==> config.mk <==
export PLATFORM = asap7
export DESIGN_NAME = scalar_product_sched
export DESIGN_NICKNAME = d
export VERILOG_FILES = /design/src/rtl/scalar_product_sched.sv
export SDC_FILE = /design/constraint.sdc
export NUM_CORES = 1
export LEC_CHECK = 0
export CAP_MARGIN = 30
export CORE_ASPECT_RATIO = 2
export CORE_UTILIZATION = 55
export CORNER = TC
export CTS_BUF_LIST = BUFx16f_ASAP7_75t_R
export DETAILED_ROUTE_END_ITERATION = 16
export DONT_BUFFER_PORTS = 1
export MAX_ROUTING_LAYER = M5
export PLACE_DENSITY = 0.85
export SLEW_MARGIN = 20
export SYNTH_ARGS = -nofsm -noshare
export SYNTH_HDL_FRONTEND = slang
export SYNTH_SLANG_ARGS = --single-unit
==> constraint.sdc <==
# times in ps, capacitances in fF
create_clock -name clk -period 1110 [get_ports clk]
set_input_delay 55.5 -clock clk [delete_from_list [all_inputs] [get_ports clk]]
set_output_delay 55.5 -clock clk [all_outputs]
set_load 0.5 [all_outputs]
==> src/rtl/scalar_product_sched.sv <==
// rtl/scalar_product_sched.sv - time-multiplexes one multiply lane array over a vector pair and accumulates the dot product
module scalar_product_sched #(
   parameter int Nbits = 4,
   parameter int Ndata = 8,
   parameter int Nmul  = 2,
   localparam int L  = Ndata / Nmul,
   localparam int DW = 2*Nbits + $clog2(Ndata)
) (
   input  logic                     clk,
   input  logic                     reset,
   input  logic                     in_valid,
   output logic                     in_ready,
   input  logic [Ndata*Nbits-1:0]   A,
   input  logic [Ndata*Nbits-1:0]   B,
   output logic [L*Nbits-1:0]       multiplier,
   output logic [L*Nbits-1:0]       multiplicand,
   input  logic [L*2*Nbits-1:0]     mult_out,
   output logic                     out_valid,
   input  logic                     out_ready,
   output logic [Ndata*2*Nbits-1:0] prod_vec,
   output logic [DW-1:0]            dot,
   output logic                     busy
);
   localparam int VW = Ndata*Nbits;
   localparam int CW = L*Nbits;
   localparam int PW = Ndata*2*Nbits;
   localparam int PC = L*2*Nbits;
   localparam int IW = (Nmul > 1) ? $clog2(Nmul) : 1;

   if (Nmul < 1 || Nmul > Ndata || (Ndata % Nmul) != 0) begin : g_bad_params
      $error("scalar_product_sched: Nmul must divide Ndata and lie in 1..Ndata");
   end

   typedef enum logic [1:0] {IDLE, RUN, DONE} state_t;

   state_t           state, state_nx;
   logic [IW-1:0]    idx;
   logic [VW-1:0]    a_sh, b_sh;
   logic [DW-1:0]    lane_sum;
   logic [PW+PC-1:0] prod_cat;
   logic             last_pass;

   assign last_pass = (idx == IW'(Nmul - 1));
   assign prod_cat  = {mult_out, prod_vec};

   always_comb begin
      lane_sum = '0;
      for (int i = 0; i < L; i++)
         lane_sum = lane_sum + DW'(mult_out[i*2*Nbits +: 2*Nbits]);
   end

   always_ff @(posedge clk or posedge reset) begin
      if (reset) state <= IDLE;
      else       state <= state_nx;
   end

   always_comb begin
      state_nx  = state;
      in_ready  = 1'b0;
      out_valid = 1'b0;
      busy      = 1'b0;
      case (state)
         IDLE: begin
            in_ready = 1'b1;
            if (in_valid) state_nx = RUN;
         end
         RUN: begin
            busy = 1'b1;
            if (last_pass) state_nx = DONE;
         end
         DONE: begin
            busy      = 1'b1;
            out_valid = 1'b1;
            if (out_ready) state_nx = IDLE;
         end
         default: state_nx = IDLE;
      endcase
   end

   // Chunk 0 goes straight to the lanes; the rest waits in the shift registers.
   always_ff @(posedge clk or posedge reset) begin
      if (reset) begin
         a_sh         <= '0;
         b_sh         <= '0;
         multiplier   <= '0;
         multiplicand <= '0;
         prod_vec     <= '0;
         dot          <= '0;
         idx          <= '0;
      end else begin
         case (state)
            IDLE: begin
               if (in_valid) begin
                  a_sh         <= A >> CW;
                  b_sh         <= B >> CW;
                  multiplier   <= A[CW-1:0];
                  multiplicand <= B[CW-1:0];
                  dot          <= '0;
                  idx          <= '0;
               end
            end
            RUN: begin
               prod_vec <= prod_cat[PW+PC-1 -: PW];
               dot      <= dot + lane_sum;
               if (last_pass) begin
                  multiplier   <= '0;
                  multiplicand <= '0;
               end else begin
                  multiplier   <= a_sh[CW-1:0];
                  multiplicand <= b_sh[CW-1:0];
                  a_sh         <= a_sh >> CW;
                  b_sh         <= b_sh >> CW;
                  idx          <= idx + 1'b1;
               end
            end
            default: ;
         endcase
      end
   end
endmodule

Yosys cells after proc, flatten, opt, wreduce, memory -nomap -nowiden. Cells that the tools add are included.

Register bits after elaboration: 174. Input port bits: 100. Output and inout port bits: 110. Logic and storage cells: 49.

$add $sub $neg: 5. Eq/ne operators: 6. Mux-type cells: 24. Reduce and logical (&&, ||, !) cells: 6.

Operators by type and width (number): $mux 32 (4); $pmux 32 s2 (2); $mux 16 (4); $pmux 16 s2 (2); $pmux 11 s2 (1); $add 10x8->11 (1); $add 11x11->11 (1); $mux 11 (1); $add 9x8->10 (1); $add 8x8->9 (1); $ne 2x2->1 const B (4); $mux 2 (3); $pmux 2 s3 (1); $reduce_and 3->1 (2); $mux 1 (5); $eq 2x1->1 const B (1); $eq 2x2->1 const B (1); $logic_not 2->1 (1); $pmux 1 s2 (1); $reduce_and 2->1 (1); $reduce_bool 2->1 (1); $reduce_or 2->1 (1); $add 1x1->1 const B (1).

Depth between registers and ports, before layout. Gate-level depths: netlist (run 1).

Depth after elaboration: 5. Mapped depth: 15. Depth with buffers taken out: 15.

Worst setup path after synthesis (run 1). No wires, ideal clock.

Path type: input-to-reg. From: input mult_out[14]. To: register dot[10]. Library setup time: 8.7 ps. Data arrival time: 531.5 ps. Data required time: 1101.3 ps. Setup slack: 569.8 ps. Stages: 12. Buffers on the path: 0. Cells stage by stage: FAx1 -> INVx1 -> FAx1 -> INVx1 -> FAx1 -> NOR2x2 -> OA211x2 -> AO221x1 -> AO222x2 -> OR3x1 -> OA211x2 -> OR3x1.

Cells in the longest elaborated chain, start to end: 5.

Ends and longest elaborated chain: from (decl) (line 17) `input logic [L*2*Nbits-1:0] mult_out,`; $add 8x8->9 (line 49) `lane_sum = lane_sum + DW'(mult_out[i*2*Nbits +: 2*Nbits]);`; $add 9x8->10 (line 49); $add 10x8->11 (line 49); $add 11x11->11 (line 104) `dot <= dot + lane_sum;`; $pmux 11 s2 (line 91) `case (state)`; to (signal assigned) (line 104); to (decl) (line 21) `output logic [DW-1:0] dot,`.

Every way passes these cells. A chain may end at the register's enable or synchronous reset.

Worst setup path in the final report (run 1).
From: input mult_out[15]. To: register dot[10].

Same word-level chain as after synthesis.

==> flow_metrics.py, run 1 <==
metrics = {
    "outcome": {
        "status": "completed",
    },
    "worst_setup_path": {
        "worst_ep_arrival_time_ps": 639,
        "crit_slowest_cell": "FAx1",
        "worstSetupEndpointType": "register",
        "crit_type": "in2reg",
        "crit_fanout": 7,
        "timing.rr.end": "dot[10]",
        "cp.required_ps": 1159,
        "crit_chain": "INVx1 > FAx1 > INVx1 > FAx1 > INVx1 > FAx1 > OA211x2 > AO221x1 > AO222x2 > OR3x1 > OA211x2 > OR3x1",
        "slowest_delay_ps": 152,
        "worst-path-buf-inv": 3,
        "critPathLaunchType": "input pin",
        "reg2regPathDepth": 7,
        "r2r_start": "dot[7]",
        "critPathTopFamily": "adder cells",
        "ff2ff_setup_slack_ps": 638,
    },
    "power": {
        "ir_drop_mv": 2.817,
        "powerDensity_nw_per_um2": 7597,
        "power.leakage_uw": 0.07396,
    },
    "synth": {
        "synth_top_flop_cell": "DFFASRHQNx1",
        "netlist_area_um2": 105.0,
        "synth_seq_cells": 142,
        "yosys_warnings": 1,
        "netlist_instances": 710,
        "syn_area_per_cell_um2": 0.1479,
        "yosys-top-cells-area": "DFFASRHQNx1 (51%), OA21x2 (9.4%), INVx1 (7.5%)",
        "post-synth-top-area-cell": "DFFASRHQNx1",
        "ys_seq_area_frac": 0.5126,
        "synth_cell_types": 34,
        "synth_top_area_share": 0.5126,
        "synthArstFlopShare": 1.000,
    },
    "layout": {
        "multi_input_comb_area_um2": 39.64,
        "layout_commonest_cell": "INVx1",
        "fin_util": 0.6447,
        "diodes": 0,
        "seq_area_um2": 53.83,
        "fillers": 905,
        "fin_nets": 968,
        "mostFrequentLayoutCells": "INVx1 (179), DFFASRHQNx1 (142), TIEHIx1 (142)",
        "layout-drive-gt1-share": 0.2284,
        "areaGrowthSynthToFinish_pct": 16.01,
    },
    "job": {
        "maxCapViolations": 0,
    },
    "die": {
        "rows": 72,
        "start_util": 0.5557,
        "pin_count": 210,
        "dieArea_um2": 253.5,
        "die_w_um": 11.77,
        "die_y_um": 21.54,
        "core-area_um2": 189.0,
    },
    "hold_path": {
        "hold_path_class": "in2reg",
        "worstHoldStart": "B[17]",
        "min_to": "b_sh[1]",
        "min_path_cells": 1,
    },
    "place": {
        "gp_congestion": 0.6253,
        "place_hpwl_um": 1715,
        "port-buffer-count": 0,
        "preCtsSetupSlack_ps": 467.7,
    },
    "global_route": {
        "gr-total-overflow": 0,
        "grt_max_degree": 91,
        "grt_pass1_vias": 6483,
        "gr-usage-all-layers": 0.1464,
        "grt_first_pass_wirelength_um": 3528,
    },
    "clock_network": {
        "root_buffer": "BUFx16f",
        "insertion_delay_ps": 62,
        "cts.sinks": 142,
        "clk_pin_slew_ps": 11,
        "clockBufferDepth": 2,
        "cts_buffers": 17,
        "cts_tree": "built",
        "htreeDepth": 4,
    },
    "drt": {
        "via_per_inst": 7.022,
        "vias": 7036,
        "finalWirelength_um": 2341,
        "avgRoutedWirePerCell_um": 2.336,
        "drc": 0,
        "drtIter0Drc": 200,
        "drt-pass1-iter-count": 4,
        "ant_nets": 0,
    },
    "timing": {
        "relSlewSlack": 0.2691,
        "tightestPinTransition_ps": 233.9,
        "hold_violations": 0,
        "fin_tns_setup_ps": 0,
        "period_share": 0.5309,
        "setup_viol": 0,
        "rsz0062_at_grt": "no",
        "fin_ws_ps": 520.6,
        "max_freq_mhz": 1697,
        "drv_slew": 0,
        "post-route-min-period_ps": 589.4,
        "clock_skew_ps": 9.478,
    },
}
-- cells by family (layout without fill, tap and decap cells) --
group	after synthesis	after routing	share of synthesized area
buffers and inverters	229	236	0.1094
AO/OA/AOI/OAI	194	194	0.2162
flip-flops	142	142	0.5126
AND/OR/NAND/NOR	97	97	0.08164
adder cells (fa/ha/maj)	29	29	0.05221
XOR/XNOR	18	18	0.02749
other	1	142	0.0004166
-- cells in the mapped netlist (5+ instances only) --
cell / instances
INVx1: 179
DFFASRHQNx1: 142
OA21x2: 97
OR3x1: 69
BUFx2: 47
AO32x1: 42
AO221x1: 33
FAx1: 23
XOR2x2: 12
AND2x2: 9
AND3x1: 7
AO21x1: 6
MAJx2: 6
XNOR2x2: 6
NOR2x1: 5
-- worst max path at each step --
stage,start,to,slack [ps],depth (start not counted)
global route,mult_out[15],dot[10],502,12
global placement,mult_out[15],dot[10],486,12
floorplan,mult_out[14],dot[10],570,12
CTS,mult_out[15],dot[10],525,12
finish,mult_out[15],dot[10],521,12
detailed placement,mult_out[15],dot[10],468,12
-- flip-flops by register name, summed over array words and instances, names as in the netlist --
register      count
multiplicand     16
dot              11
b_sh             16
idx               1
multiplier       16
state             2
a_sh             16
prod_vec         64
-- stage by stage --
| step | total power [µW] | instance area (µm²) | hold slack [ps] | std cells |
|---|---|---|---|---|
| 6_report | 925.4 | 121.8 | 1.777 | 1002 |
| 5_1_grt | 957.1 | 121.8 | 0.3363 | 1002 |
| 4_1_cts | 912.6 | 120.2 | 0.02780 | 994 |
| 3_5_place_dp | 734.6 | 112.9 | 51.77 | 952 |
| 3_3_place_gp | 716.7 | 112.0 | 51.36 | 948 |
| 2_1_floorplan | 693.2 | 111.2 | 51.19 | 851 |
-- report_power, final --
group          total, µW  internal (µW)  switching [µW]  leakage, µW
registers            294            268            26.1       0.0254
logic                455            224             231       0.0388
clock network        176            109            67.7      0.00975
total                925            600             325       0.0740
-- timing repair --
item | CTS | global route
setup buffers | 0 | 0
gates resized for setup | 0 | 0
hold buffers | 10 | 2
endpoints found under the setup margin | 0 | 0
hold endpoints to repair | 10 | 2
-- layout make-up --
| type | instances | share of cell area |
|---|---|---|
| clock buffer | 17 | 0.04476 |
| clock inverter | 15 | 0.008498 |
| inverter | 180 | 0.06523 |
| multi-input combinational | 338 | 0.3254 |
| sequential | 142 | 0.4419 |
| tap | 144 | 0.03447 |
| tie | 142 | 0.05099 |
| timing repair buffer | 24 | 0.02873 |
-- layer usage --
metal | up-vias | wire (µm) | GRT usage
M1 | 2439 | - | -
M2 | 3832 | 691 | 0.2272
M3 | 637 | 1102 | 0.2197
M4 | 128 | 370 | 0.05724
M5 | 0 | 177 | 0.05255
M6 | 0 | 0 | -
M7 | - | 0 | -
Power figures use the tool's default switching activity.
==> run 2, diff against run 1 <==
--- a/config.mk
+++ b/config.mk
@@ -5,6 +5,7 @@
 export SDC_FILE = /design/constraint.sdc
 export NUM_CORES = 1
 export LEC_CHECK = 0
+export ABC_AREA = 1
 export CAP_MARGIN = 30
 export CORE_ASPECT_RATIO = 2
 export CORE_UTILIZATION = 55
@@ -13,7 +14,7 @@
 export DETAILED_ROUTE_END_ITERATION = 16
 export DONT_BUFFER_PORTS = 1
 export MAX_ROUTING_LAYER = M5
-export PLACE_DENSITY = 0.85
+export PLACE_DENSITY = 0.88
 export SLEW_MARGIN = 20
 export SYNTH_ARGS = -nofsm -noshare
 export SYNTH_HDL_FRONTEND = slang
==> constraint.sdc (replaced) <==
# times in ps, capacitances in fF
create_clock -name clk -period 490 [get_ports clk]
set_input_delay 24.5 -clock clk [delete_from_list [all_inputs] [get_ports clk]]
set_output_delay 24.5 -clock clk [all_outputs]
set_load 0.5 [all_outputs]
==> flow_metrics.py, run 2 <==
metrics = {
    "synth": {
        "yosys_warnings": 1,
        "post-synth-top-area-cell": "DFFASRHQNx1",
        "synth_common_cells": "INVx1 (195), DFFASRHQNx1 (142), AO21x1 (99)",
        "yosys-top-cells-area": "DFFASRHQNx1 (51%), AO21x1 (8.2%), INVx1 (8.1%)",
        "ys_seq_area_frac": 0.5104,
        "synth_cell_types": 24,
        "synth_seq_cells": 142,
        "synthArstFlopShare": 1.000,
        "syn_area_per_cell_um2": 0.1395,
        "netlist_area_um2": 105.5,
        "netlist_instances": 756,
        "synth_top_area_share": 0.5104,
        "yosysMostFrequentCell": "INVx1",
        "synth_top_flop_cell": "DFFASRHQNx1",
    },
    "drt": {
        "wl_m2_um": 691,
        "ant_nets": 0,
        "wl_m4_um": 362,
        "finalWirelength_um": 2460,
        "drt-pass1-iter-count": 4,
        "avgRoutedWirePerCell_um": 2.011,
        "via_per_inst": 6.280,
        "vias": 7680,
        "drtIter0Drc": 233,
        "drc": 0,
        "wl_m3_um": 1266,
    },
    "layout": {
        "layout-drive-gt1-share": 0.2614,
        "areaGrowthSynthToFinish_pct": 26.89,
        "fin_nets": 1190,
        "largest-register": "prod_vec",
        "mostFrequentLayoutCells": "INVx1 (196), BUFx2 (182), DFFASRHQNx1 (142), TIEHIx1 (142), AO21x1 (99)",
        "stdcell_count": 1223,
        "largest_reg_flops": 64,
        "layout_commonest_cell": "INVx1",
        "diodes": 0,
    },
    "die": {
        "dieArea_um2": 254.5,
        "die_w_um": 11.79,
        "core-area_um2": 189.0,
        "start_util": 0.5581,
        "pin_count": 210,
        "rows": 72,
        "die_y_um": 21.58,
    },
    "worst_setup_path": {
        "crit_slowest_cell": "FAx1",
        "crit_type": "in2reg",
        "cp-startpoint": "mult_out[15]",
        "worst-path-buf-inv": 3,
        "critPathLaunchType": "input pin",
        "r2r_start": "dot[2]",
        "slowest_delay_ps": 112,
        "worstSetupEndpointType": "register",
        "worst_ep_arrival_time_ps": 474,
        "critPathTopFamily": "adder cells",
        "crit_fanout": 8,
        "cp.required_ps": 526,
        "crit_chain": "INVx1 > FAx1 > INVx1 > FAx1 > INVx1 > FAx1 > XNOR2x2 > NAND2x1 > NOR2x1 > AND2x2 > AOI21x1 > OAI21x1 > OAI21x1",
    },
    "global_route": {
        "grt_pass1_vias": 7608,
        "gr-total-overflow": 0,
        "gr-usage-all-layers": 0.1559,
        "grtUsagem2": 0.2376,
        "use_m4": 0.05167,
        "grt_busiest_layer": "M3",
        "grt_max_degree": 137,
        "use_m3": 0.2522,
        "grt_first_pass_wirelength_um": 3809,
    },
    "place": {
        "dp_cells": 1009,
        "gp_congestion": 0.6139,
        "place_hpwl_um": 1621,
        "port-buffer-count": 0,
    },
    "job": {
        "maxCapViolations": 0,
    },
    "timing": {
        "hold_violations": 9,
        "clock_skew_ps": 8.424,
        "drv_slew": 0,
        "setup_viol": 0,
        "period_share": 0.8929,
        "max_freq_mhz": 2285,
        "post-route-min-period_ps": 437.5,
        "hold_slack_ps": -10.28,
        "rsz0062_at_grt": "no",
        "tightestPinTransition_ps": 268.0,
        "relSlewSlack": 0.1626,
    },
    "clock_network": {
        "insertion_delay_ps": 62,
        "cts_buffers": 17,
        "cts_setup_buffers": 0,
        "cts_tree": "built",
        "cts.sinks": 142,
        "htreeDepth": 4,
        "clk_pin_slew_ps": 11,
        "clockBufferDepth": 2,
        "cts.repair.resized": 0,
        "root_buffer": "BUFx16f",
    },
    "power": {
        "power_uw": 2092,
        "powerDensity_nw_per_um2": 15630,
        "ir_drop_mv": 12.13,
        "power.leakage_uw": 0.08188,
    },
    "outcome": {
        "status": "finished, violations left",
        "failed_checks": "negative hold slack",
    },
    "hold_path": {
        "hold_path_class": "in2async",
    },
}
run 2: cell types whose count changed in the layout (fill, tap and decap cells not counted), moves of 17 or more:
cell / change
AO21x1: +93
AND2x2: +33
NOR2x1: +75
INVx1: +17
AO221x1: -33
OR3x1: -69
AO22x1: +32
BUFx2: +170
OA21x2: -95
run 2: path summary, 6_finish.rpt:
check	end	slack, ps	cells after the start
worst max-delay path	dot[10]	52	13
worst min-delay path	prod_vec[0]	-10	2
worst max register to register	dot[9]	119	11
worst min register to register	dot[2]	56	1
max in group asynchronous	prod_vec[39]	311	3
min in group clk	a_sh[8]	2	3
run 2: metal layers:
metal,up-vias,part of all wire
M7,-,0
M5,0,0.057
M4,115,0.15
M1,2784,-
M3,635,0.51
M6,0,0
M2,4146,0.28
run 2: worst reg2reg max path: cells and delay by family (launching register included):
family                   cells  stage delay (ps)
adder cells (fa/ha/maj)      2               91
AO/OA/AOI/OAI                4               80
flip-flops                   1               63
AND/OR/NAND/NOR              1               13
XOR/XNOR                     1               24
buffers and inverters        3               76
run 2: where the power goes:
group          leakage [µW]  switching, µW  total, µW  internal (µW)
Clock               0.00969            154        400            246
Sequential           0.0236           89.7        660            570
Combinational        0.0486            545       1030            487
Total                0.0819            789       2090           1300
run 2: layout make-up:
cell class / count / area [µm²]
tap: 144 / 4.199
fill: 839 / 55.14
tie: 142 / 6.211
multi-input combinational: 376 / 39.83
clock inverter: 14 / 0.9769
clock buffer: 17 / 5.453
inverter: 197 / 8.733
sequential: 142 / 53.83
timing repair buffer: 191 / 14.58
run 2: timing repair:
item / CTS / global route
hold buffers: 182 / 0
setup endpoints to repair: 0 / 0
endpoints found under the hold margin: 183 / 0
run 2: per-stage QoR:
stage                     utilization  worst slack [ps]  cell area (µm²)  hold WS (ps)  TNS (ps)
after CTS                      0.7059             59.77            133.4      0.003803         0
final                          0.7082             52.45            133.8        -10.28         0
after global placement         0.6016             13.82            113.7         20.67         0
after detailed placement       0.6016            -4.664            113.7         20.61    -4.664
after floorplan                     -             60.52            111.6         20.19         0
after global routing           0.7082             39.56            133.8        0.8946         0
run 2: cells by family after synthesis:
logic type                 share of synthesized area
other                                      0.0004148
adders and majority gates                    0.04701
buffers and inverters                         0.1114
AOI/OAI and AO/OA                             0.1934
and+or+nand+nor                               0.1203
xor gates and xnor gates                     0.01701
DFF                                           0.5104
==> run 3, diff against run 2 <==
--- a/config.mk
+++ b/config.mk
@@ -13,8 +13,9 @@
 export CTS_BUF_LIST = BUFx16f_ASAP7_75t_R
 export DETAILED_ROUTE_END_ITERATION = 16
 export DONT_BUFFER_PORTS = 1
+export HOLD_SLACK_MARGIN = 15.0
 export MAX_ROUTING_LAYER = M5
-export PLACE_DENSITY = 0.88
+export PLACE_DENSITY_LB_ADDON = 0.1
 export SLEW_MARGIN = 20
 export SYNTH_ARGS = -nofsm -noshare
 export SYNTH_HDL_FRONTEND = slang
==> constraint.sdc (replaced) <==
# times in ps, capacitances in fF
create_clock -name clk -period 375 [get_ports clk]
set_input_delay 18.75 -clock clk [delete_from_list [all_inputs] [get_ports clk]]
set_output_delay 18.75 -clock clk [all_outputs]
set_load 0.5 [all_outputs]
==> flow_metrics.py, run 3 (synthesized netlist as in run 2, its figures left out) <==
metrics = {
    "worst_setup_path": {
        "slowest_delay_ps": 62,
        "critPathTopFamily": "adder cells",
        "crit_slowest_cell": "FAx1",
        "critPathLaunchType": "input pin",
        "cp.required_ps": 410,
        "worstSetupEndpointType": "register",
        "worst_ep_arrival_time_ps": 397,
        "worst-path-buf-inv": 3,
        "crit_chain": "FAx1 > INVx1 > FAx1 > INVx1 > FAx1 > AND2x2 > NOR2x1 > AND2x2 > INVx1 > OAI21x1 > AOI21x1 > XNOR2x1 > OAI21x1",
        "crit_type": "in2reg",
        "crit_fanout": 4,
    },
    "clock_network": {
        "clk_pin_slew_ps": 11,
        "insertion_delay_ps": 62,
        "cts.sinks": 142,
        "root_buffer": "BUFx16f",
        "cts_tree": "built",
        "clockBufferDepth": 2,
        "htreeDepth": 4,
        "cts_buffers": 17,
    },
    "layout": {
        "fin_util": 0.7744,
        "layout_commonest_cell": "BUFx2",
        "largest-register": "prod_vec",
        "fin_nets": 1348,
        "mostFrequentLayoutCells": "BUFx2 (322), INVx1 (191), DFFASRHQNx1 (142), TIEHIx1 (142), AO21x1 (98)",
        "areaGrowthSynthToFinish_pct": 38.75,
        "stdcell_count": 1381,
        "largest_reg_flops": 64,
        "multi_input_comb_area_um2": 39.85,
        "diodes": 0,
        "fillers": 881,
        "layout-drive-gt1-share": 0.3605,
        "seq_area_um2": 53.83,
    },
    "die": {
        "core-area_um2": 189.0,
        "start_util": 0.5581,
        "pin_count": 210,
        "rows": 72,
        "dieArea_um2": 254.5,
        "die_w_um": 11.79,
        "die_y_um": 21.58,
    },
    "hold_path": {
        "hold_path_class": "in2reg",
    },
    "timing": {
        "max_freq_mhz": 2767,
        "clock_skew_ps": 8.378,
        "period_share": 0.9637,
        "setup_viol": 0,
        "tightestPinTransition_ps": 191.6,
        "hold_violations": 0,
        "post-route-min-period_ps": 361.4,
        "drv_slew": 0,
        "fin_ws_ps": 13.61,
        "relSlewSlack": 0.4014,
    },
    "job": {
        "maxCapViolations": 0,
    },
    "global_route": {
        "gr-usage-all-layers": 0.1531,
        "gr-total-overflow": 0,
        "grt_first_pass_wirelength_um": 3755,
        "grt_max_degree": 137,
        "grt_pass1_vias": 7521,
    },
    "drt": {
        "vias": 8334,
        "via_per_inst": 6.035,
        "finalWirelength_um": 2559,
        "drc": 0,
        "drtIter0Drc": 194,
        "drt-pass1-iter-count": 6,
        "avgRoutedWirePerCell_um": 1.853,
        "ant_nets": 0,
    },
    "power": {
        "powerDensity_nw_per_um2": 19740,
        "power_uw": 2888,
        "ir_drop_mv": 13.24,
        "power.leakage_uw": 0.09501,
    },
    "outcome": {
        "status": "completed",
    },
    "place": {
        "port-buffer-count": 0,
        "place_hpwl_um": 1608,
        "preCtsSetupSlack_ps": -49.95,
        "gp_congestion": 0.5927,
        "dp_cells": 1025,
    },
}
[run 3: changes by cell type in the layout (fill, tap and decap cells not counted)]
cell and change:
INVx1 -5, BUFx3 +16, INVx2 +1, BUFx16f +2, AO21x1 -1, AO21x2 +1
INVx8 +1, INVx4 +3, BUFx2 +140
[run 3: path summary, 6_finish.rpt]
kind | startpoint | end | slack, ps | depth (start not counted)
setup / recovery | mult_out[14] | dot[9] | 14 | 13
hold / removal | mult_out[19] | prod_vec[51] | 15 | 4
setup reg to reg | dot[1] | dot[7] | 24 | 10
hold reg to reg | dot[2] | dot[2] | 59 | 1
max in group asynchronous | reset | prod_vec[19] | 259 | 7
min in group asynchronous | reset | prod_vec[63] | 25 | 5
[run 3: timing repair]
item	4_1_cts	5_1_grt
endpoints found under the hold margin	154	67
hold buffers	212	110
setup buffers	0	0
setup endpoints to repair	0	2
resized for setup	0	2
[run 3: worst reg2reg max path: stages, from the launching register on]
cell and delay, ps:
DFFASRHQNx1 54, INVx1 25, FAx1 64, NOR2x1 28, FAx1 26, INVx1 18, NAND2x1 18, AO21x2 28
OAI21x1 16, XOR2x2 35, AO22x1 21
[run 3: final cells by class]
type,instances,share of cell area
Clock inverter,14,0.006875
Tap cell,144,0.02870
Timing Repair Buffer,349,0.1833
Multi-Input combinational cell,376,0.2723
Clock buffer,17,0.03727
Inverter,197,0.06118
Sequential cell,142,0.3679
Tie cell,142,0.04245
[run 3: through the flow]
| step | TNS, ps | hold WS, ps | cell area [µm²] |
|---|---|---|---|
| floorplan | -155.4 | 14.44 | 111.8 |
| global placement | -189.6 | 15.16 | 115.3 |
| detailed placement | -213.8 | 15.44 | 115.3 |
| CTS | 0 | -18.60 | 137.2 |
| global route | -1.402 | 14.56 | 146.3 |
| finish | 0 | 15.10 | 146.3 |
[run 3: report_power, final]
part | switching (µW) | total, µW | internal (µW)
registers | 116 | 860 | 745
clock network | 204 | 526 | 322
logic | 748 | 1500 | 754
[run 3: metal layers]
| metal | wire length [µm] | up-vias | share of wire | global-route usage |
|---|---|---|---|---|
| M4 | 346 | 129 | 0.14 | 0.04864 |
| M6 | 0 | 0 | 0 | - |
| M3 | 1336 | 665 | 0.52 | 0.2478 |
| M2 | 739 | 4440 | 0.29 | 0.2329 |
| M1 | - | 3100 | - | - |
| M5 | 136 | 0 | 0.053 | 0.04635 |
| M7 | 0 | - | 0 | - |
